===== src/rtl/mem_stage_if.sv =====
// ---------------------------------------------------------------------------
// mem_stage_if
// Bus between the memory-access stage and a synchronous single-port data RAM.
//
// Signals:
//   mem_addr  word address presented to the RAM
//   mem_data  write data
//   mem_wren  write enable (one cycle per store)
//   mem_q     read data, valid READ_LATENCY edges after the address is captured
//
// Modports:
//   master  the memory stage (drives address/data/wren, receives q)
//   slave   the RAM (receives address/data/wren, drives q)
// ---------------------------------------------------------------------------
interface mem_stage_if #(
    parameter int DATA_W = 32,
    parameter int ADDR_W = 10
);
    logic [ADDR_W-1:0] mem_addr;
    logic [DATA_W-1:0] mem_data;
    logic              mem_wren;
    logic [DATA_W-1:0] mem_q;

    modport master (
        output mem_addr,
        output mem_data,
        output mem_wren,
        input  mem_q
    );

    modport slave (
        input  mem_addr,
        input  mem_data,
        input  mem_wren,
        output mem_q
    );
endinterface


===== src/rtl/mem_stage.sv =====
// ---------------------------------------------------------------------------
// mem_stage
// Memory-access stage between the M control bundle and the mwpipe register.
// Issues loads/stores to a synchronous single-port RAM, stalls upstream while
// load data is in flight, and presents a registered bundle to the mwpipe.
//
// Parameters:
//   DATA_W        datapath / RAM word width
//   ADDR_W        RAM word-address width (word address = ALUrslt_M[ADDR_W+1:2])
//   REG_W         destination register index width
//   READ_LATENCY  edges from RAM address capture to valid q (legal 1..4)
//
// Ports:
//   clk, rst            clock, asynchronous active-high reset
//   valid_M, flush_M    M bundle valid / synchronous kill
//   pcload_M, regw_M    control passthrough
//   regmem_M, memw_M    load / store request
//   regScr_M            destination register index
//   ALUrslt_M, wdata_M  ALU result (byte address) / store data
//   stall_o             combinational hold for upstream stages
//   ram                 RAM bus (mem_stage_if.master)
//   valid_o .. rdata_o  registered bundle feeding the mwpipe _M inputs
//   misalign_o          registered one-cycle trap flag (MISALIGN_TRAP_EN only)
//
// Optional feature macro: MISALIGN_TRAP_EN
//   When defined, a load or store with ALUrslt_M[1:0] != 0 makes no RAM access,
//   does not stall, and is registered as a valid bubble with misalign_o pulsed.
// ---------------------------------------------------------------------------
module mem_stage #(
    parameter int DATA_W       = 32,
    parameter int ADDR_W       = 10,
    parameter int REG_W        = 4,
    parameter int READ_LATENCY = 2
) (
    input  logic              clk,
    input  logic              rst,

    input  logic              valid_M,
    input  logic              flush_M,
    input  logic              pcload_M,
    input  logic              regw_M,
    input  logic              regmem_M,
    input  logic              memw_M,
    input  logic [REG_W-1:0]  regScr_M,
    input  logic [DATA_W-1:0] ALUrslt_M,
    input  logic [DATA_W-1:0] wdata_M,

    output logic              stall_o,
    mem_stage_if.master       ram,

    output logic              valid_o,
    output logic              pcload_o,
    output logic              regw_o,
    output logic              regmem_o,
    output logic [REG_W-1:0]  regScr_o,
    output logic [DATA_W-1:0] ALUrslt_o,
    output logic [DATA_W-1:0] rdata_o
`ifdef MISALIGN_TRAP_EN
    ,
    output logic              misalign_o
`endif
);

    typedef enum logic [1:0] {
        S_IDLE = 2'd0,
        S_WAIT = 2'd1,
        S_DONE = 2'd2
    } state_t;

    // Counter holds at most READ_LATENCY-1 = 3.
    localparam int CNT_W = 3;

    state_t             state_q, state_d;
    logic [CNT_W-1:0]   cnt_q, cnt_d;
    logic [ADDR_W-1:0]  addr_q, addr_d;

    logic               valid_q, valid_d;
    logic               pcload_q, pcload_d;
    logic               regw_q, regw_d;
    logic               regmem_q, regmem_d;
    logic [REG_W-1:0]   regScr_q, regScr_d;
    logic [DATA_W-1:0]  alu_q, alu_d;
    logic [DATA_W-1:0]  rdata_q, rdata_d;
    logic               misalign_q, misalign_d;

    logic [ADDR_W-1:0]  word_addr;
    logic               accept;
    logic               misaligned;
    logic               is_load;
    logic               is_store;
    logic               stall;
    logic               wren;
    logic [ADDR_W-1:0]  mem_addr;

    // Upper address bits beyond the RAM depth are dropped, so addresses wrap.
    assign word_addr = ALUrslt_M[ADDR_W+1:2];
    assign accept    = valid_M & ~flush_M;

`ifdef MISALIGN_TRAP_EN
    assign misaligned = (regmem_M | memw_M) & (ALUrslt_M[1:0] != 2'b00);
`else
    assign misaligned = 1'b0;
`endif

    // A load wins over a simultaneous store request.
    assign is_load  = accept & regmem_M & ~misaligned;
    assign is_store = accept & memw_M & ~regmem_M & ~misaligned;

    always_comb begin
        // NOTE: every variable gets a default before the case so that no path
        // leaves one unassigned, which would otherwise infer a latch.
        state_d    = state_q;
        cnt_d      = cnt_q;
        addr_d     = addr_q;
        valid_d    = 1'b0;
        pcload_d   = pcload_q;
        regw_d     = regw_q;
        regmem_d   = regmem_q;
        regScr_d   = regScr_q;
        alu_d      = alu_q;
        rdata_d    = rdata_q;
        misalign_d = 1'b0;
        stall      = 1'b0;
        wren       = 1'b0;
        mem_addr   = addr_q;

        unique case (state_q)
            S_IDLE: begin
                mem_addr = word_addr;
                if (!accept) begin
                    pcload_d = 1'b0;
                    regw_d   = 1'b0;
                    regmem_d = 1'b0;
                    regScr_d = '0;
                    alu_d    = '0;
                    rdata_d  = '0;
                end else if (is_load) begin
                    // Issue the read now; the bundle stays a bubble until DONE.
                    stall  = 1'b1;
                    addr_d = word_addr;
                    if (READ_LATENCY == 1) begin
                        state_d = S_DONE;
                    end else begin
                        state_d = S_WAIT;
                        cnt_d   = CNT_W'(READ_LATENCY - 1);
                    end
                end else begin
                    // ALU op, store, or (with the trap enabled) misaligned access.
                    wren       = is_store;
                    valid_d    = 1'b1;
                    pcload_d   = pcload_M;
                    regw_d     = regw_M & ~misaligned;
                    regmem_d   = regmem_M & ~misaligned;
                    regScr_d   = regScr_M;
                    alu_d      = ALUrslt_M;
                    rdata_d    = '0;
                    misalign_d = misaligned;
                end
            end

            S_WAIT: begin
                if (flush_M) begin
                    state_d = S_IDLE;
                    cnt_d   = '0;
                end else begin
                    stall = 1'b1;
                    if (cnt_q == CNT_W'(1)) begin
                        state_d = S_DONE;
                        cnt_d   = '0;
                    end else begin
                        cnt_d = cnt_q - CNT_W'(1);
                    end
                end
            end

            S_DONE: begin
                // Upstream is still holding the load, so its fields are current.
                state_d = S_IDLE;
                if (!flush_M) begin
                    valid_d  = 1'b1;
                    pcload_d = pcload_M;
                    regw_d   = regw_M;
                    regmem_d = regmem_M;
                    regScr_d = regScr_M;
                    alu_d    = ALUrslt_M;
                    rdata_d  = ram.mem_q;
                end
            end

            default: begin
                state_d = S_IDLE;
                cnt_d   = '0;
            end
        endcase
    end

    // Combinational outputs are forced quiet while reset is asserted.
    assign stall_o      = stall & ~rst;
    assign ram.mem_wren = wren & ~rst;
    assign ram.mem_addr = mem_addr;
    assign ram.mem_data = wdata_M;

    always_ff @(posedge clk or posedge rst) begin
        // NOTE: sequential state uses non-blocking assignments so every flop
        // samples its _d value from before the edge, independent of order.
        if (rst) begin
            state_q    <= S_IDLE;
            cnt_q      <= '0;
            addr_q     <= '0;
            valid_q    <= 1'b0;
            pcload_q   <= 1'b0;
            regw_q     <= 1'b0;
            regmem_q   <= 1'b0;
            regScr_q   <= '0;
            alu_q      <= '0;
            rdata_q    <= '0;
            misalign_q <= 1'b0;
        end else begin
            state_q    <= state_d;
            cnt_q      <= cnt_d;
            addr_q     <= addr_d;
            valid_q    <= valid_d;
            pcload_q   <= pcload_d;
            regw_q     <= regw_d;
            regmem_q   <= regmem_d;
            regScr_q   <= regScr_d;
            alu_q      <= alu_d;
            rdata_q    <= rdata_d;
            misalign_q <= misalign_d;
        end
    end

    assign valid_o   = valid_q;
    assign pcload_o  = pcload_q;
    assign regw_o    = regw_q;
    assign regmem_o  = regmem_q;
    assign regScr_o  = regScr_q;
    assign ALUrslt_o = alu_q;
    assign rdata_o   = rdata_q;

`ifdef MISALIGN_TRAP_EN
    assign misalign_o = misalign_q;
`else
    // Without the trap the flag is always zero; keep it referenced.
    logic unused_misalign;
    assign unused_misalign = misalign_q;
`endif

endmodule


===== src/flat_wrapper.sv =====
// flat-port wrapper written by rule: the top's interface ports become plain ports
module mem_stage_flat 
#(
    parameter int DATA_W       = 32,
    parameter int ADDR_W       = 10,
    parameter int REG_W        = 4,
    parameter int READ_LATENCY = 2
)
  (clk, rst, valid_M, flush_M, pcload_M, regw_M, regmem_M, memw_M, regScr_M, ALUrslt_M, wdata_M, stall_o, valid_o, pcload_o, regw_o, regmem_o, regScr_o, ALUrslt_o, rdata_o, ram_mem_addr, ram_mem_data, ram_mem_wren, ram_mem_q);
  mem_stage_if #(.DATA_W(DATA_W), .ADDR_W(ADDR_W)) ram_i ();
  input  logic clk;
  input  logic rst;
  input  logic valid_M;
  input  logic flush_M;
  input  logic pcload_M;
  input  logic regw_M;
  input  logic regmem_M;
  input  logic memw_M;
  input  logic [REG_W-1:0] regScr_M;
  input  logic [DATA_W-1:0] ALUrslt_M;
  input  logic [DATA_W-1:0] wdata_M;
  output logic stall_o;
  output logic valid_o;
  output logic pcload_o;
  output logic regw_o;
  output logic regmem_o;
  output logic [REG_W-1:0] regScr_o;
  output logic [DATA_W-1:0] ALUrslt_o;
  output logic [DATA_W-1:0] rdata_o;
  output wire logic [$bits(ram_i.mem_addr)-1:0] ram_mem_addr;
  output wire logic [$bits(ram_i.mem_data)-1:0] ram_mem_data;
  output wire logic [$bits(ram_i.mem_wren)-1:0] ram_mem_wren;
  input wire logic [$bits(ram_i.mem_q)-1:0] ram_mem_q;
  assign ram_mem_addr = ram_i.mem_addr;
  assign ram_mem_data = ram_i.mem_data;
  assign ram_mem_wren = ram_i.mem_wren;
  assign ram_i.mem_q = ram_mem_q;
  mem_stage #(.DATA_W(DATA_W), .ADDR_W(ADDR_W), .REG_W(REG_W), .READ_LATENCY(READ_LATENCY)) u_core (.clk(clk), .rst(rst), .valid_M(valid_M), .flush_M(flush_M), .pcload_M(pcload_M), .regw_M(regw_M), .regmem_M(regmem_M), .memw_M(memw_M), .regScr_M(regScr_M), .ALUrslt_M(ALUrslt_M), .wdata_M(wdata_M), .stall_o(stall_o), .ram(ram_i), .valid_o(valid_o), .pcload_o(pcload_o), .regw_o(regw_o), .regmem_o(regmem_o), .regScr_o(regScr_o), .ALUrslt_o(ALUrslt_o), .rdata_o(rdata_o));
endmodule

===== config.mk =====
export PLATFORM = ihp-sg13g2
export DESIGN_NAME = mem_stage_flat
export DESIGN_NICKNAME = d
export VERILOG_FILES = /design/src/rtl/mem_stage_if.sv /design/src/rtl/mem_stage.sv /design/src/flat_wrapper.sv
export SDC_FILE = /design/constraint.sdc
export NUM_CORES = 1
export LEC_CHECK = 0
export BUFFER_PORTS_ARGS = -buffer_cell sg13g2_buf_2
export CORE_UTILIZATION = 40
export DETAILED_ROUTE_END_ITERATION = 12
export GPL_TIMING_DRIVEN = 0
export PLACE_DENSITY = 0.79
export REMOVE_ABC_BUFFERS = 1
export SLEW_MARGIN = 10
export SYNTH_ARGS = -nofsm -noshare
export SYNTH_HDL_FRONTEND = slang
export SYNTH_SLANG_ARGS = --single-unit

===== constraint.sdc =====
create_clock -name clk -period 3.6 [get_ports clk]
set_clock_uncertainty 0.2 [all_clocks]
set_input_delay 0.72 -clock clk [delete_from_list [all_inputs] [get_ports clk]]
set_output_delay 0.72 -clock clk [all_outputs]
set_load 0.01 [all_outputs]

# [Word level (Yosys, flattened, before mapping)]
# Index checks and enable logic that the tools add are counted.
[classes] n_bitwise=10 addsub=1 reduce_logical=6 mux=45 eq_ne=8
[op_table] op="$mux 32" n=6
[op_table] op="$pmux 32 s2" n=2
[op_table] op="$mux 1" n=17
[op_table] op="$mux 3" n=4
[op_table] op="$mux 4" n=3
[op_table] op="$reduce_and 3->1" n=4
[op_table] op="$mux 10" n=1
[op_table] op="$pmux 1 s2" n=5
[op_table] op="$pmux 3 s3" n=1
[op_table] op="$mux 2" n=4
[op_table] op="$pmux 4 s2" n=1
[op_table] op="$and 1x1->1" n=6
[op_table] op="$ne 2x1->1 const B" n=2
[op_table] op="$not 1->1" n=4
[op_table] op="$pmux 2 s2" n=1
[op_table] op="$eq 3x1->1 const B" n=1
[op_table] op="$ne 3x2->1 const B" n=1
[op_table] op="$ne 3x3->1 const B" n=1
[op_table] op="$sub 3x1->3 const B" n=1
[op_table] op="$eq 2x1->1 const B" n=1
[op_table] op="$eq 2x2->1 const B" n=1
[op_table] op="$logic_not 2->1" n=1
[op_table] op="$ne 2x2->1 const B" n=1
[op_table] op="$reduce_bool 2->1" n=1
[totals] input_bits=108 wordCells=80 regBits=87 out_inout_bits=116

# [Longest topological paths before layout]
# Gate-level depths: netlist (run 1).
[depth] ltp_word=8 ltp_mapped=9 mapped_depth_nobuf=4

# [Least setup slack after synthesis (run 1)]
# No wires, ideal clock.
[synth_path] path_type="input port to output port" from="in rst" to="out ram_mem_wren" slack_ns=0.219 path_buffers=0 t_required_ns=2.680 path_stages=3 arrival_ns=2.461 path_cell_list="inv_1 nand3_1 nor4_1"
[synth_via] elab_chain_cells=2
[synth_rtl] element="start, declared" line_no="flat_wrapper.sv:12" source="input logic rst;"
[synth_rtl] element="$not 1->1" line_no="mem_stage.sv:199" source="assign ram.mem_wren = wren & ~rst;"
[synth_rtl] element="$and 1x1->1" line_no="mem_stage.sv:199"
[synth_rtl] element="end, declared" line_no="flat_wrapper.sv:32" source="output wire logic [$bits(ram_i.mem_wren)-1:0] ram_mem_wren;"
# Every way passes these cells.

# [Final worst setup path (run 1)]
# Same ends and word-level chain as after synthesis.

==> results by stage, run 1 <==
Hold path:
- The classification of the worst-slack hold path is register to register.
- The beginning of the worst hold path is u_core.rdata_o[28].
- The worst hold path terminates at u_core.rdata_o[28].
- The instance count along the most critical hold path is 2.

Place:
- The number of placed cells counting well taps is 570.
- The HPWL reported at the end of detailed placement is 14.57 mm.
- After detailed placement, the total cell area comes to 8502 um2.
- The number of port buffers is 159.
- Timing analysis after detailed placement gives a worst setup slack of 0.7694 ns.
- The last weighted congestion value of the routability-driven placer is 0.5248.

Clock network:
- The level count of the clock H-tree is 4.
- Post-CTS repair changed the size of 0 cells.
- After clock tree synthesis, the clock-pin slew on the worst setup and hold paths is 0.03 ns.
- The cell sitting at the root of the clock tree is a sg13g2_buf_4.
- The total CTS buffers is 17.
- In this run the deepest clock path goes through 2 buffers.
- The number of hold buffers added after CTS was 0.
- The number of sinks driven by the clock tree is 87.
- The clock latency at the later pin of the worst-skew pair is 0.32 ns.
- TritonCTS built the clock tree.
- The post-CTS setup repair buffer count is 0.

Setup path:
- The reg2reg setup slack is 1.79 ns.
- The maximum fanout along the worst path is 8.
- In this run the critical register-to-register path is launched from u_core.state_q[0].
- The worst reg2reg path endpoint is u_core.rdata_o[27].
- The path type of the worst setup path is primary input to output pin.
- The worst-case reg-to-reg path depth is 10.
- The capturing element type of the critical path is an output pin.
- The required time of the critical path is 2.68 ns.
- The kind of launch point of the worst setup path is a primary input.
- The worst endpoint data arrival time is 1.94 ns.

Timing:
- Setup repair after global routing left no endpoint under its margin.
- The final hold violation count is 0.
- The peak clock frequency supported by timing is 350.0 MHz.
- The number of pins exceeding their max-slew limit in the final report is 0.
- The share of the clock period used by the worst path after layout is 0.7936.
- For the final routed database, the setup TNS stands at 0 ns.
- The max-fanout violation count came to 1.
- The shortest clock period the worst path allows after layout is 2.857 ns.
- The final number of setup-violating endpoints is 0.
- The max-slew headroom at the worst pin is 0.8925.
- At the pin with the least slew margin, the transition time is 0.2695 ns.
- The final worst setup slack is 0.7431 ns.

Power:
- The net switching share of the total power is 0.1962.
- The total leakage power is 606.5 nW.
- The worst-case IR drop observed on VDD is 1.762 mV.
- The total power divided by cell area is 269.4 nW/um2.
- The analysis attributes to net switching a power of 0.0004728 W.
- The sequential share of power is 0.615.
- The clock power share is 0.247.
- The fraction of power consumed by combinational cells is 0.138.
- The internal power of the cells totals 0.001936 W.

Route:
- In the detailed route, the total length drawn on Metal3 is 7.070 mm.
- The average vias per placed instance is 5.784.
- Once detail routing completed, the nets flagged for antenna violations numbered 0.
- After detailed routing, the average wire length per cell comes to 30.15 um.
- Detailed routing inserted a total of 3447 vias.
- In the detailed route, the total length drawn on Metal4 is 334 um.
- The detailed router finished its first iteration with 213 violations.
- The final wirelength is 17.97 mm.
- The pre-antenna-repair detailed-routing pass consisted of 4 iterations.
- The Metal2 wire length is 10.01 mm.
- The detailed-route DRC error count is 0.

Floorplan:
- The core region is 17910 um2.
- The boundary pin count is 224.
- The total number of tap cells is 0.
- The vertical die dimension is 171.0 um.
- The die area is 29230 um2.
- The placement row count is 35.
- The initial core utilization is 0.4130.
- The x dimension of the die is 171.0 um.

Outcome:
- The flow ran to the end, but the final reports show violations.
- The checks that failed: fanout limit.

Global routing:
- The initial antenna violation count is 0.
- Entering global routing, the biggest net connects 17 pins.
- For this run the aggregate overflow at the end of global routing stands at 0.
- The total global routing track utilization is 0.08099.
- The via count of the first global-routing pass is 3668.
- The global-route wire length before repair is 26.21 mm.

Synthesis:
- After synthesis the cells add up to 7395 um2.
- The number of distinct library cell variants in the gate-level netlist after synthesis is 22.
- The area share of the largest cell type after synthesis is 0.5763.
- The number of storage elements in the synthesis netlist is 87.
- The number of standard cells after synthesis is 414.
- The cell type with the largest total area after synthesis is sg13g2_dfrbpq_1.
- After synthesis, the cell types taking the most area are sg13g2_dfrbpq_1, sg13g2_nand2_1, sg13g2_o21ai_1.
- The share of the Yosys chip area taken by registers is 0.5763.
- Each instance of the synthesized netlist takes up on average 17.86 um2.
- The number of warnings printed during yosys synthesis is 1.

Cells and area:
- In the layout the commonest cells are sg13g2_buf_2, sg13g2_nand2_1, sg13g2_dfrbpq_1.
- Of the cells placed in the final design, the portion with a size suffix greater than 1 is 0.3138.
- The final layout net count is 697.
- The signed area change from the synthesized netlist to the final layout is 20.93%.
- After routing the design area is 8943 um2.
- The final design utilization is 0.4994.
- The number of inserted filler cells in the final layout is 1064.
- 0 antenna diodes ended up in the layout.
- The library cell used most frequently in the layout, excluding fill and tap cells, is sg13g2_buf_2.
- The non-filler instance count after layout is 596.

Flow run:
- The tool flagged a number of max-cap violations equal to 0.
[stage by stage]
step	hold WS, ns	total power [W]
final	0.08254	0.002410
after global routing	0.09681	0.002510
after CTS	0.08592	0.002431
after detailed placement	0.07568	0.001832
after global placement	0.07070	0.001807
after floorplan	0.08662	0.001667
[kinds of logic (layout without fill, tap and decap cells)]
kind of cell | Yosys count | in the layout | share of synthesized area
DFF | 87 | 87 | 0.5763
and+or+nand+nor | 162 | 162 | 0.1688
muxes | 21 | 21 | 0.05152
xor gates and xnor gates | 1 | 1 | 0.001963
buffers and inverters | 64 | 246 | 0.1045
AOI/OAI and AO/OA | 79 | 79 | 0.09691
[cell type report]
class	count	area [um2]	share of cell area
clock inverters	9	48.99	0.005478
inverters	3	16.33	0.001826
multi-input cells	263	2361	0.2639
flip-flops and latches	87	4262	0.4766
clock buffers	17	391.9	0.04382
repair buffers	217	1863	0.2084
[layer usage]
metal	share of wire	up-vias	GRT usage
Metal5	0.031	-	0.009369
Metal2	0.56	1590	0.2064
Metal3	0.39	88	0.1169
Metal1	-	1739	-
Metal4	0.019	30	0
[critical path: stages]
cell and delay [ns]:
sg13g2_buf_2 0.06, sg13g2_inv_1 0.03, sg13g2_buf_1 0.13, sg13g2_buf_1 0.15, sg13g2_buf_1 0.17, sg13g2_buf_1 0.25, sg13g2_nand3_1 0.14, sg13g2_nor4_1 0.15
sg13g2_buf_2 0.13
[cell usage after synthesis]
master / instances
sg13g2_a21oi_1: 4
sg13g2_dfrbpq_1: 87
sg13g2_nand3_1: 2
sg13g2_buf_2: 10
sg13g2_o21ai_1: 75
sg13g2_buf_16: 2
sg13g2_or2_1: 2
sg13g2_inv_1: 3
sg13g2_nand2b_1: 3
sg13g2_buf_1: 35
sg13g2_nor2b_2: 1
sg13g2_nand2_1: 135
sg13g2_nand3b_1: 1
sg13g2_mux2_1: 21
sg13g2_nor3_1: 2
sg13g2_xor2_1: 1
sg13g2_nor2_1: 2
sg13g2_buf_8: 13
sg13g2_nor4_1: 1
sg13g2_buf_4: 1
sg13g2_nor2b_1: 3
sg13g2_nand2_2: 10
[registers in the layout, indices dropped and copies added, names as in the netlist]
signal / flops
u_core.state_q: 2
u_core.regScr_o: 4
u_core.regw_o: 1
u_core.ALUrslt_o: 32
u_core.regmem_o: 1
u_core.pcload_o: 1
u_core.cnt_q: 3
u_core.rdata_o: 32
u_core.addr_q: 10
u_core.valid_o: 1
[power groups by stage]
stage                     Clock [W]  Combinational (W)  Sequential (W)
after detailed placement          0           0.000336         0.00150
after CTS                  0.000611           0.000338         0.00148
after floorplan                   0           0.000162         0.00151
final                      0.000595           0.000333         0.00148
after global routing       0.000654           0.000367         0.00149
after global placement            0           0.000308         0.00150
[how the worst max path moves through the flow]
stage | startpoint | end | cells after the start
after CTS | rst | ram_mem_wren | 9
after global placement | flush_M | u_core.ALUrslt_o[12] | 5
after global routing | rst | ram_mem_wren | 9
after floorplan | flush_M | u_core.ALUrslt_o[0] | 4
after detailed placement | rst | ram_mem_wren | 9
final | rst | ram_mem_wren | 9
Power figures use the tool's default switching activity.
==> inputs of run 2 (changes only) <==
Settings changed: ABC_AREA from default to 1, PLACE_DENSITY 0.79 to 0.81.
Clock period 3.6 ns to 2.3 ns, I/O delays scaled along.
==> results by stage, run 2 <==
Setup path:
- The required time of the critical path came to 1.64 ns (was 2.68 ns).
- The worst endpoint data arrival time is 1.50 ns (was 1.94 ns).
- The kind of launch point of the worst setup path is a register (was primary input).
- The maximum fanout along the worst path is 8 (unchanged).
- The path type of the worst setup path is register to output pin (was primary input to output pin).
- The capturing element type of the critical path is an output pin (unchanged).

Timing:
- The max-slew headroom at the worst pin was 0.8983 (was 0.8925).
- The share of the clock period used by the worst path after layout is 0.9407.
- The shortest clock period the worst path allows after layout is 2.164 ns.
- The number of pins exceeding their max-slew limit in the final report is 0 (unchanged).
- The final hold violation count is 0 (unchanged).
- Setup repair after global routing missed its margin: false (unchanged).
- The max-fanout violation count is 1 (unchanged).
- Timing would allow up to 462.2 MHz.
- The final number of setup-violating endpoints was 0 (unchanged).
- The transition time of the tightest slew-check pin is 0.2551 ns (was 0.2695 ns).

Floorplan:
- The x dimension of the die is 173.5 um (was 171.0 um).
- The initial core utilization is 0.4079 (was 0.4130).
- The standard cell core area is 18810 um2 (was 17910 um2).
- The vertical die dimension was 173.5 um (was 171.0 um).
- The total number of tap cells is 0 (unchanged).
- The placement row count is 36 (was 35).
- The boundary pin count is 224 (unchanged).
- The die area was 30100 um2 (was 29230 um2).

Global routing:
- The largest net degree at the start of global routing was 17 (unchanged).
- The total global routing track utilization is 0.09257 (was 0.08099).
- The via count of the first global-routing pass is 4348 (was 3668).
- The initial antenna violation count came to 0 (unchanged).
- The total congestion overflow after global routing is 0 (unchanged).
- The global-route wire length before repair came to 31.61 mm (was 26.21 mm).

Route:
- The final wirelength is 20.76 mm (was 17.97 mm).
- The average wire per standard cell is 30.18 um (was 30.15 um).
- The overall via count from detail_route is 4144 (was 3447).
- The iteration count of the initial detailed-routing pass is 4 (unchanged).
- The detailed-route DRC error count is 0 (unchanged).
- The count of antenna-violating nets left after detailed routing came to 0 (unchanged).
- The violation count after the first detailed-routing iteration came to 199 (was 213).
- The average vias per placed instance came to 6.023 (was 5.784).

Synthesis:
- The mean cell area of the mapped netlist was 15.35 um2 (was 17.86 um2).
- The number of distinct library cell variants in the gate-level netlist after synthesis was 16 (was 22).
- The cell type with the largest total area after synthesis is sg13g2_dfrbpq_1 (unchanged).
- The number of storage elements in the synthesis netlist came to 87 (unchanged).
- The post-synthesis cell area came to 7673 um2 (was 7395 um2).
- The number of standard cells after synthesis came to 500 (was 414).
- Most frequent cells after synthesis: sg13g2_nand2_1, sg13g2_dfrbpq_1, sg13g2_nand3_1 (was sg13g2_nand2_1, sg13g2_dfrbpq_1, sg13g2_o21ai_1).
- The number of warnings printed during yosys synthesis is 1 (unchanged).
- The area share of the largest cell type after synthesis was 0.5555 (was 0.5763).
- The most instantiated flip-flop cell in the synthesis netlist is sg13g2_dfrbpq_1 (unchanged).
- The most common cell in the synthesized netlist was sg13g2_nand2_1 (unchanged).
- The sequential area share after synthesis is 0.5555 (was 0.5763).
- Cells taking the most area after synthesis: sg13g2_dfrbpq_1, sg13g2_nand2_1, sg13g2_nand3_1 (was sg13g2_dfrbpq_1, sg13g2_nand2_1, sg13g2_o21ai_1).

Cells and area:
- The number of antenna diodes came to 0 (unchanged).
- The final design utilization came to 0.5077 (was 0.4994).
- The combined flip-flop and latch cell area is 4262 um2 (unchanged).
- The area of the multi-input gates is 2716 um2 (was 2361 um2).
- The non-filler instance count after layout came to 688 (was 596).
- The most frequent standard cell in the layout excluding fill and tap cells was sg13g2_buf_2 (unchanged).
- The number of inserted filler cells in the final layout was 1128 (was 1064).
- The signed area change from the synthesized netlist to the final layout is 24.47% (was 20.93%).
- The final layout net count is 789 (was 697).
- Commonest cells after routing, fill and taps aside: sg13g2_buf_2, sg13g2_nand2_1, sg13g2_dfrbpq_1 (unchanged).
- The share of cells above drive strength 1 is 0.2776 (was 0.3138).

Clock network:
- The clock-pin slew reported for the worst setup and hold paths after clock tree synthesis came to 0.04 ns (was 0.03 ns).
- The level count of the clock H-tree was 4 (unchanged).
- The total CTS buffers is 17 (unchanged).
- The total of hold buffers inserted after clock tree synthesis is 0 (unchanged).
- The CTS tree is done (unchanged).
- The buffer depth of the longest clock path is 2 (unchanged).
- The cell chosen for the clock root is sg13g2_buf_4 (unchanged).
- The clock latency at the later pin of the worst-skew pair is 0.34 ns (was 0.32 ns).
- The number of sinks driven by the clock tree is 87 (unchanged).

Outcome:
- Failing checks: fanout limit (unchanged).
- Result of the run: finished with violations (unchanged).

Hold path:
- The classification of the worst-slack hold path is register to register (unchanged).

Power:
- The total power divided by cell area is 403.7 nW/um2 (was 269.4 nW/um2).
- The internal power contribution is 0.003031 W (was 0.001936 W).
- The largest vdd supply drop is 5.824 mV (was 1.762 mV).
- The clock power share is 0.244 (was 0.247).
- The sequential share of power was 0.603 (was 0.615).
- The net switching share of the total power is 0.2137 (was 0.1962).
- The total leakage power is 628.0 nW (was 606.5 nW).
- The power spent charging and discharging nets is 0.0008238 W (was 0.0004728 W).
- The fraction of power consumed by combinational cells is 0.153 (was 0.138).

Place:
- The last weighted congestion value of the routability-driven placer is 0.5697 (was 0.5248).
- The number of placed cells counting well taps is 661 (was 570).
- The HPWL reported at the end of detailed placement was 16.66 mm (was 14.57 mm).
- The number of port buffers came to 159 (unchanged).

Flow run:
- The max-cap violation count was 0 (unchanged).
run 2: cell count changes after synthesis, moves of 16 or more:
cell            previous run  this run
sg13g2_buf_1              35        59
sg13g2_inv_1               3        19
sg13g2_mux2_1             21         0
sg13g2_nand4_1             0        33
sg13g2_nand3_1             2        80
sg13g2_o21ai_1            75        11
sg13g2_nor2_1              2        24
sg13g2_nor2b_1             3        28
run 2: metrics by stage:
step	total power, W	setup slack [ns]	instance area, um2	hold slack, ns	TNS [ns]
finish	0.003855	0.1363	9551	0.09153	0
global route	0.004010	0.02084	9551	0.07949	0
CTS	0.003873	0.008038	9529	0.08403	0
detailed placement	0.002924	-0.4811	9050	0.08518	-13.19
global placement	0.002844	-2.312	8520	0.07842	-185.03
floorplan	0.002607	-0.8129	7078	0.06881	-37.30
run 2: worst paths after layout:
kind                              startpoint              endpoint  slack (ns)  depth (start not counted)
max in group asynchronous                rst      u_core.addr_q[2]        0.70                          6
max reg2reg                u_core.state_q[1]  u_core.ALUrslt_o[29]        0.21                         13
max                        u_core.state_q[1]       ram_mem_addr[9]        0.14                          9
min                         u_core.addr_q[7]      u_core.addr_q[7]        0.09                          2
min in group asynchronous                rst     u_core.rdata_o[9]        0.32                          3
min reg2reg                 u_core.addr_q[7]      u_core.addr_q[7]        0.09                          2
run 2: logic make-up after synthesis:
group	after synthesis	share of synthesized area
flops	87	0.5555
buf+inv	91	0.09198
simple gates	300	0.3266
compound gates	22	0.02601
run 2: final cells by class:
cell class | instances | area share
clock inverter | 9 | 0.005129
clock buffer | 17 | 0.04103
sequential | 87 | 0.4462
timing repair buffer | 233 | 0.2116
multi-input combinational | 322 | 0.2844
inverter | 20 | 0.01159
run 2: worst max-delay path, stage by stage (launching register included):
cell and delay [ns]:
sg13g2_dfrbpq_1 0.17, sg13g2_buf_1 0.15, sg13g2_buf_4 0.14, sg13g2_nor2_2 0.08, sg13g2_buf_4 0.13, sg13g2_buf_2 0.13, sg13g2_buf_4 0.13, sg13g2_nor2_1 0.04
sg13g2_a21oi_1 0.08, sg13g2_buf_2 0.11
run 2: repair_timing:
action / 4_1_cts / 5_1_grt
setup buffers: 2 / 1
endpoints found under the setup margin: 45 / 29
gates resized for setup: 12 / 5
pin swaps: 2 / 2
endpoints found under the hold margin: 0 / 0
run 2: routing by layer:
metal / up-vias / wire, um / GRT usage
Metal5: - / 266 / 0.004754
Metal4: 16 / 594 / 0.002240
Metal3: 140 / 9420 / 0.1473
Metal2: 1936 / 10480 / 0.2241
Metal1: 2052 / - / -
run 2: power groups by stage:
stage	clock (W)	sequential [W]	combinational, W
floorplan	0	0.00236	0.000244
global placement	0	0.00236	0.000488
detailed placement	0	0.00235	0.000577
CTS	0.000958	0.00233	0.000588
global route	0.00102	0.00234	0.000653
finish	0.000940	0.00233	0.000589
==> inputs of run 3 (changes only) <==
Settings changed: BUFFER_PORTS_ARGS -buffer_cell sg13g2_buf_2 to default, DONT_BUFFER_PORTS from default to 1, PLACE_DENSITY 0.81 to 0.67, SLEW_MARGIN 10 to default.
==> results by stage, run 3 (synthesis results as in run 2) <==
Cells and area:
- The number of inserted filler cells in the final layout was 1144 (was 1128).
- The final layout net count is 630 (was 789).
- The number of antenna diodes is 0 (unchanged).
- The combined flip-flop and latch cell area is 4262 um2 (unchanged).
- The area of the multi-input gates is 2713 um2 (was 2716 um2).
- The most frequent standard cell in the layout excluding fill and tap cells is sg13g2_nand2_1 (was sg13g2_buf_2).
- The share of cells above drive strength 1 is 0.05671 (was 0.2776).
- The non-filler instance count after layout is 529 (was 688).
- The signed area change from the synthesized netlist to the final layout was 5.722% (was 24.47%).
- Commonest cells after routing, fill and taps aside: sg13g2_nand2_1, sg13g2_dfrbpq_1, sg13g2_nand3_1 (was sg13g2_buf_2, sg13g2_nand2_1, sg13g2_dfrbpq_1).

Setup path:
- The largest stage delay on the critical path was 0.20 ns (was 0.17 ns).
- The reg2reg setup slack came to 0.15 ns (was 0.21 ns).
- The kind of launch point of the worst setup path is a register (unchanged).
- The worst-path cell with the longest stage delay is sg13g2_dfrbpq_1 (unchanged).
- The buffers plus inverters on the worst setup path was 9 (was 6).
- Ordered list of cells on the worst path: buf_1 > buf_4 > nor2_2 > buf_4 > nand2_1 > buf_2 > buf_2 > buf_2 > nand2_1 > buf_4 > buf_4 > buf_2 > nand2_1 > nand2_1 (was buf_1 > buf_4 > nor2_2 > buf_4 > buf_2 > buf_4 > nor2_1 > a21oi_1 > buf_2).
- The required time of the critical path is 2.32 ns (was 1.64 ns).
- The startpoint of the most critical register-to-register path was u_core.state_q[1] (unchanged).
- The maximum fanout along the worst path is 8 (unchanged).
- The capturing element type of the critical path was a register (was output pin).
- The start point of the critical path is u_core.state_q[1] (unchanged).
- The total number of cells along the worst setup path came to 14 (was 9).
- The worst reg2reg path endpoint is u_core.regScr_o[2] (was u_core.ALUrslt_o[29]).
- The worst endpoint data arrival time came to 2.16 ns (was 1.50 ns).
- The largest delay contributor family on the critical path is buffers and inverters (unchanged).
- The path type of the worst setup path is register to register (was register to output pin).
- The worst-case reg-to-reg path depth is 14 (was 13).
- The timing endpoint of the critical path is u_core.regScr_o[2] (was ram_mem_addr[9]).

Global routing:
- The total global routing track utilization came to 0.08764 (was 0.09257).
- The initial antenna violation count was 0 (unchanged).
- The global-route wire length before repair is 28.89 mm (was 31.61 mm).
- The largest net degree at the start of global routing is 17 (unchanged).
- The total congestion overflow after global routing is 0 (unchanged).
- The via count of the first global-routing pass is 3648 (was 4348).

Timing:
- The max-slew headroom at the worst pin is 0.9024 (was 0.8983).
- The final sum of negative setup slack was 0 ns (unchanged).
- The share of the clock period used by the worst path after layout was 0.9333 (was 0.9407).
- The final number of setup-violating endpoints was 0 (unchanged).
- The number of pins exceeding their max-slew limit in the final report is 0 (unchanged).
- The peak clock frequency supported by timing is 465.8 MHz (was 462.2 MHz).
- The shortest clock period the worst path allows after layout is 2.147 ns (was 2.164 ns).
- The transition time of the tightest slew-check pin is 0.2447 ns (was 0.2551 ns).
- Setup repair after global routing missed its margin: false (unchanged).
- The max-fanout violation count was 1 (unchanged).
- The final hold violation count is 0 (unchanged).

Route:
- The detailed-route DRC error count is 0 (unchanged).
- The final wirelength is 19.83 mm (was 20.76 mm).
- The average wire per standard cell came to 37.49 um (was 30.18 um).
- The average vias per placed instance was 6.626 (was 6.023).
- The overall via count from detail_route is 3505 (was 4144).
- The violation count after the first detailed-routing iteration is 141 (was 199).
- The count of antenna-violating nets left after detailed routing is 0 (unchanged).
- The iteration count of the initial detailed-routing pass came to 4 (unchanged).

Clock network:
- The number of sinks driven by the clock tree came to 87 (unchanged).
- The cell chosen for the clock root was sg13g2_buf_4 (unchanged).
- The clock-pin slew reported for the worst setup and hold paths after clock tree synthesis is 0.04 ns (about the same).
- The level count of the clock H-tree is 4 (unchanged).
- The total CTS buffers is 17 (unchanged).
- The CTS tree is done (unchanged).
- The clock latency at the later pin of the worst-skew pair is 0.33 ns (was 0.34 ns).
- The buffer depth of the longest clock path is 2 (unchanged).

Floorplan:
- The placement row count is 36 (unchanged).
- The boundary pin count came to 224 (unchanged).
- The standard cell core area was 18810 um2 (unchanged).
- The x dimension of the die is 173.5 um (unchanged).
- The vertical die dimension is 173.5 um (unchanged).
- The die area is 30100 um2 (unchanged).
- The total number of tap cells was 0 (unchanged).
- The initial core utilization came to 0.4079 (unchanged).

Outcome:
- Result of the run: finished with violations (unchanged).
- Failing checks: fanout limit (unchanged).

Power:
- The largest vdd supply drop was 3.927 mV (was 5.824 mV).
- The total power divided by cell area is 459.0 nW/um2 (was 403.7 nW/um2).
- The total leakage power came to 703.6 nW (was 628.0 nW).

Place:
- The last weighted congestion value of the routability-driven placer is 0.5709 (was 0.5697).
- The number of port buffers is 0 (was 159).
- The number of placed cells counting well taps is 502 (was 661).
- The HPWL reported at the end of detailed placement is 15.68 mm (was 16.66 mm).

Hold path:
- The classification of the worst-slack hold path is primary input to register (was register to register).

Flow run:
- The max-cap violation count is 0 (unchanged).
[run 3: changes by cell type in the layout (fill, tap and decap cells not counted), sizes merged]
cell	change
buf	-160
dlygate4sd3	+1
[run 3: metal layers]
layer,up-vias,GRT usage,wire length [um]
Metal4,16,0.004032,497
Metal2,1670,0.2013,9857
Metal3,80,0.1487,9268
Metal5,-,0.002087,210
Metal1,1739,-,-
[run 3: cell type report]
type / instances / area share
Multi-Input combinational cell: 322 / 0.3344
Inverter: 20 / 0.01364
Clock inverter: 9 / 0.006039
Timing Repair Buffer: 74 / 0.07224
Sequential cell: 87 / 0.5254
Clock buffer: 17 / 0.04831
[run 3: metrics by stage]
step	utilization	hold WS (ns)	setup WS (ns)	area [um2]	total power [W]
detailed placement	0.4044	0.08382	-0.6093	7608	0.002791
finish	0.4312	0.03506	0.1533	8112	0.003724
CTS	0.4286	0.01381	0.005493	8063	0.003740
global placement	0.3763	0.07857	-2.559	7078	0.002728
global route	0.4312	0.001515	0.0008982	8112	0.003860
floorplan	-	0.06881	-0.8129	7078	0.002607
[run 3: where the power goes]
part           internal, W  switching [W]
registers          0.00227      0.0000958
logic             0.000131       0.000286
clock network     0.000537       0.000409
[run 3: worst register-to-register path: stages, from the launching register on]
cell	delay [ns]
sg13g2_dfrbpq_1	0.20
sg13g2_buf_1	0.13
sg13g2_buf_4	0.12
sg13g2_nor2_2	0.10
sg13g2_buf_4	0.14
sg13g2_nand2_1	0.09
sg13g2_buf_2	0.13
sg13g2_buf_2	0.14
sg13g2_buf_2	0.15
sg13g2_nand2_1	0.09
sg13g2_buf_4	0.15
sg13g2_buf_4	0.14
sg13g2_buf_2	0.14
sg13g2_nand2_1	0.07
sg13g2_nand2_1	0.04
[run 3: worst min path at each step]
stage	from	endpoint	slack (ns)	cells past startpoint
6_report	ram_mem_q[10]	u_core.rdata_o[10]	0.04	2
5_1_grt	ram_mem_q[10]	u_core.rdata_o[10]	0.002	2
4_1_cts	ram_mem_q[0]	u_core.rdata_o[0]	0.01	2
3_5_place_dp	u_core.addr_q[0]	u_core.addr_q[0]	0.08	2
3_3_place_gp	u_core.addr_q[1]	u_core.addr_q[1]	0.08	2
2_1_floorplan	u_core.addr_q[0]	u_core.addr_q[0]	0.07	2
[run 3: what timing repair did]
item / CTS / global route
endpoints found under the setup margin: 22 / 16
hold buffers: 0 / 1
setup buffers: 0 / 0
endpoints found under the hold margin: 0 / 1
gates resized for setup: 8 / 7
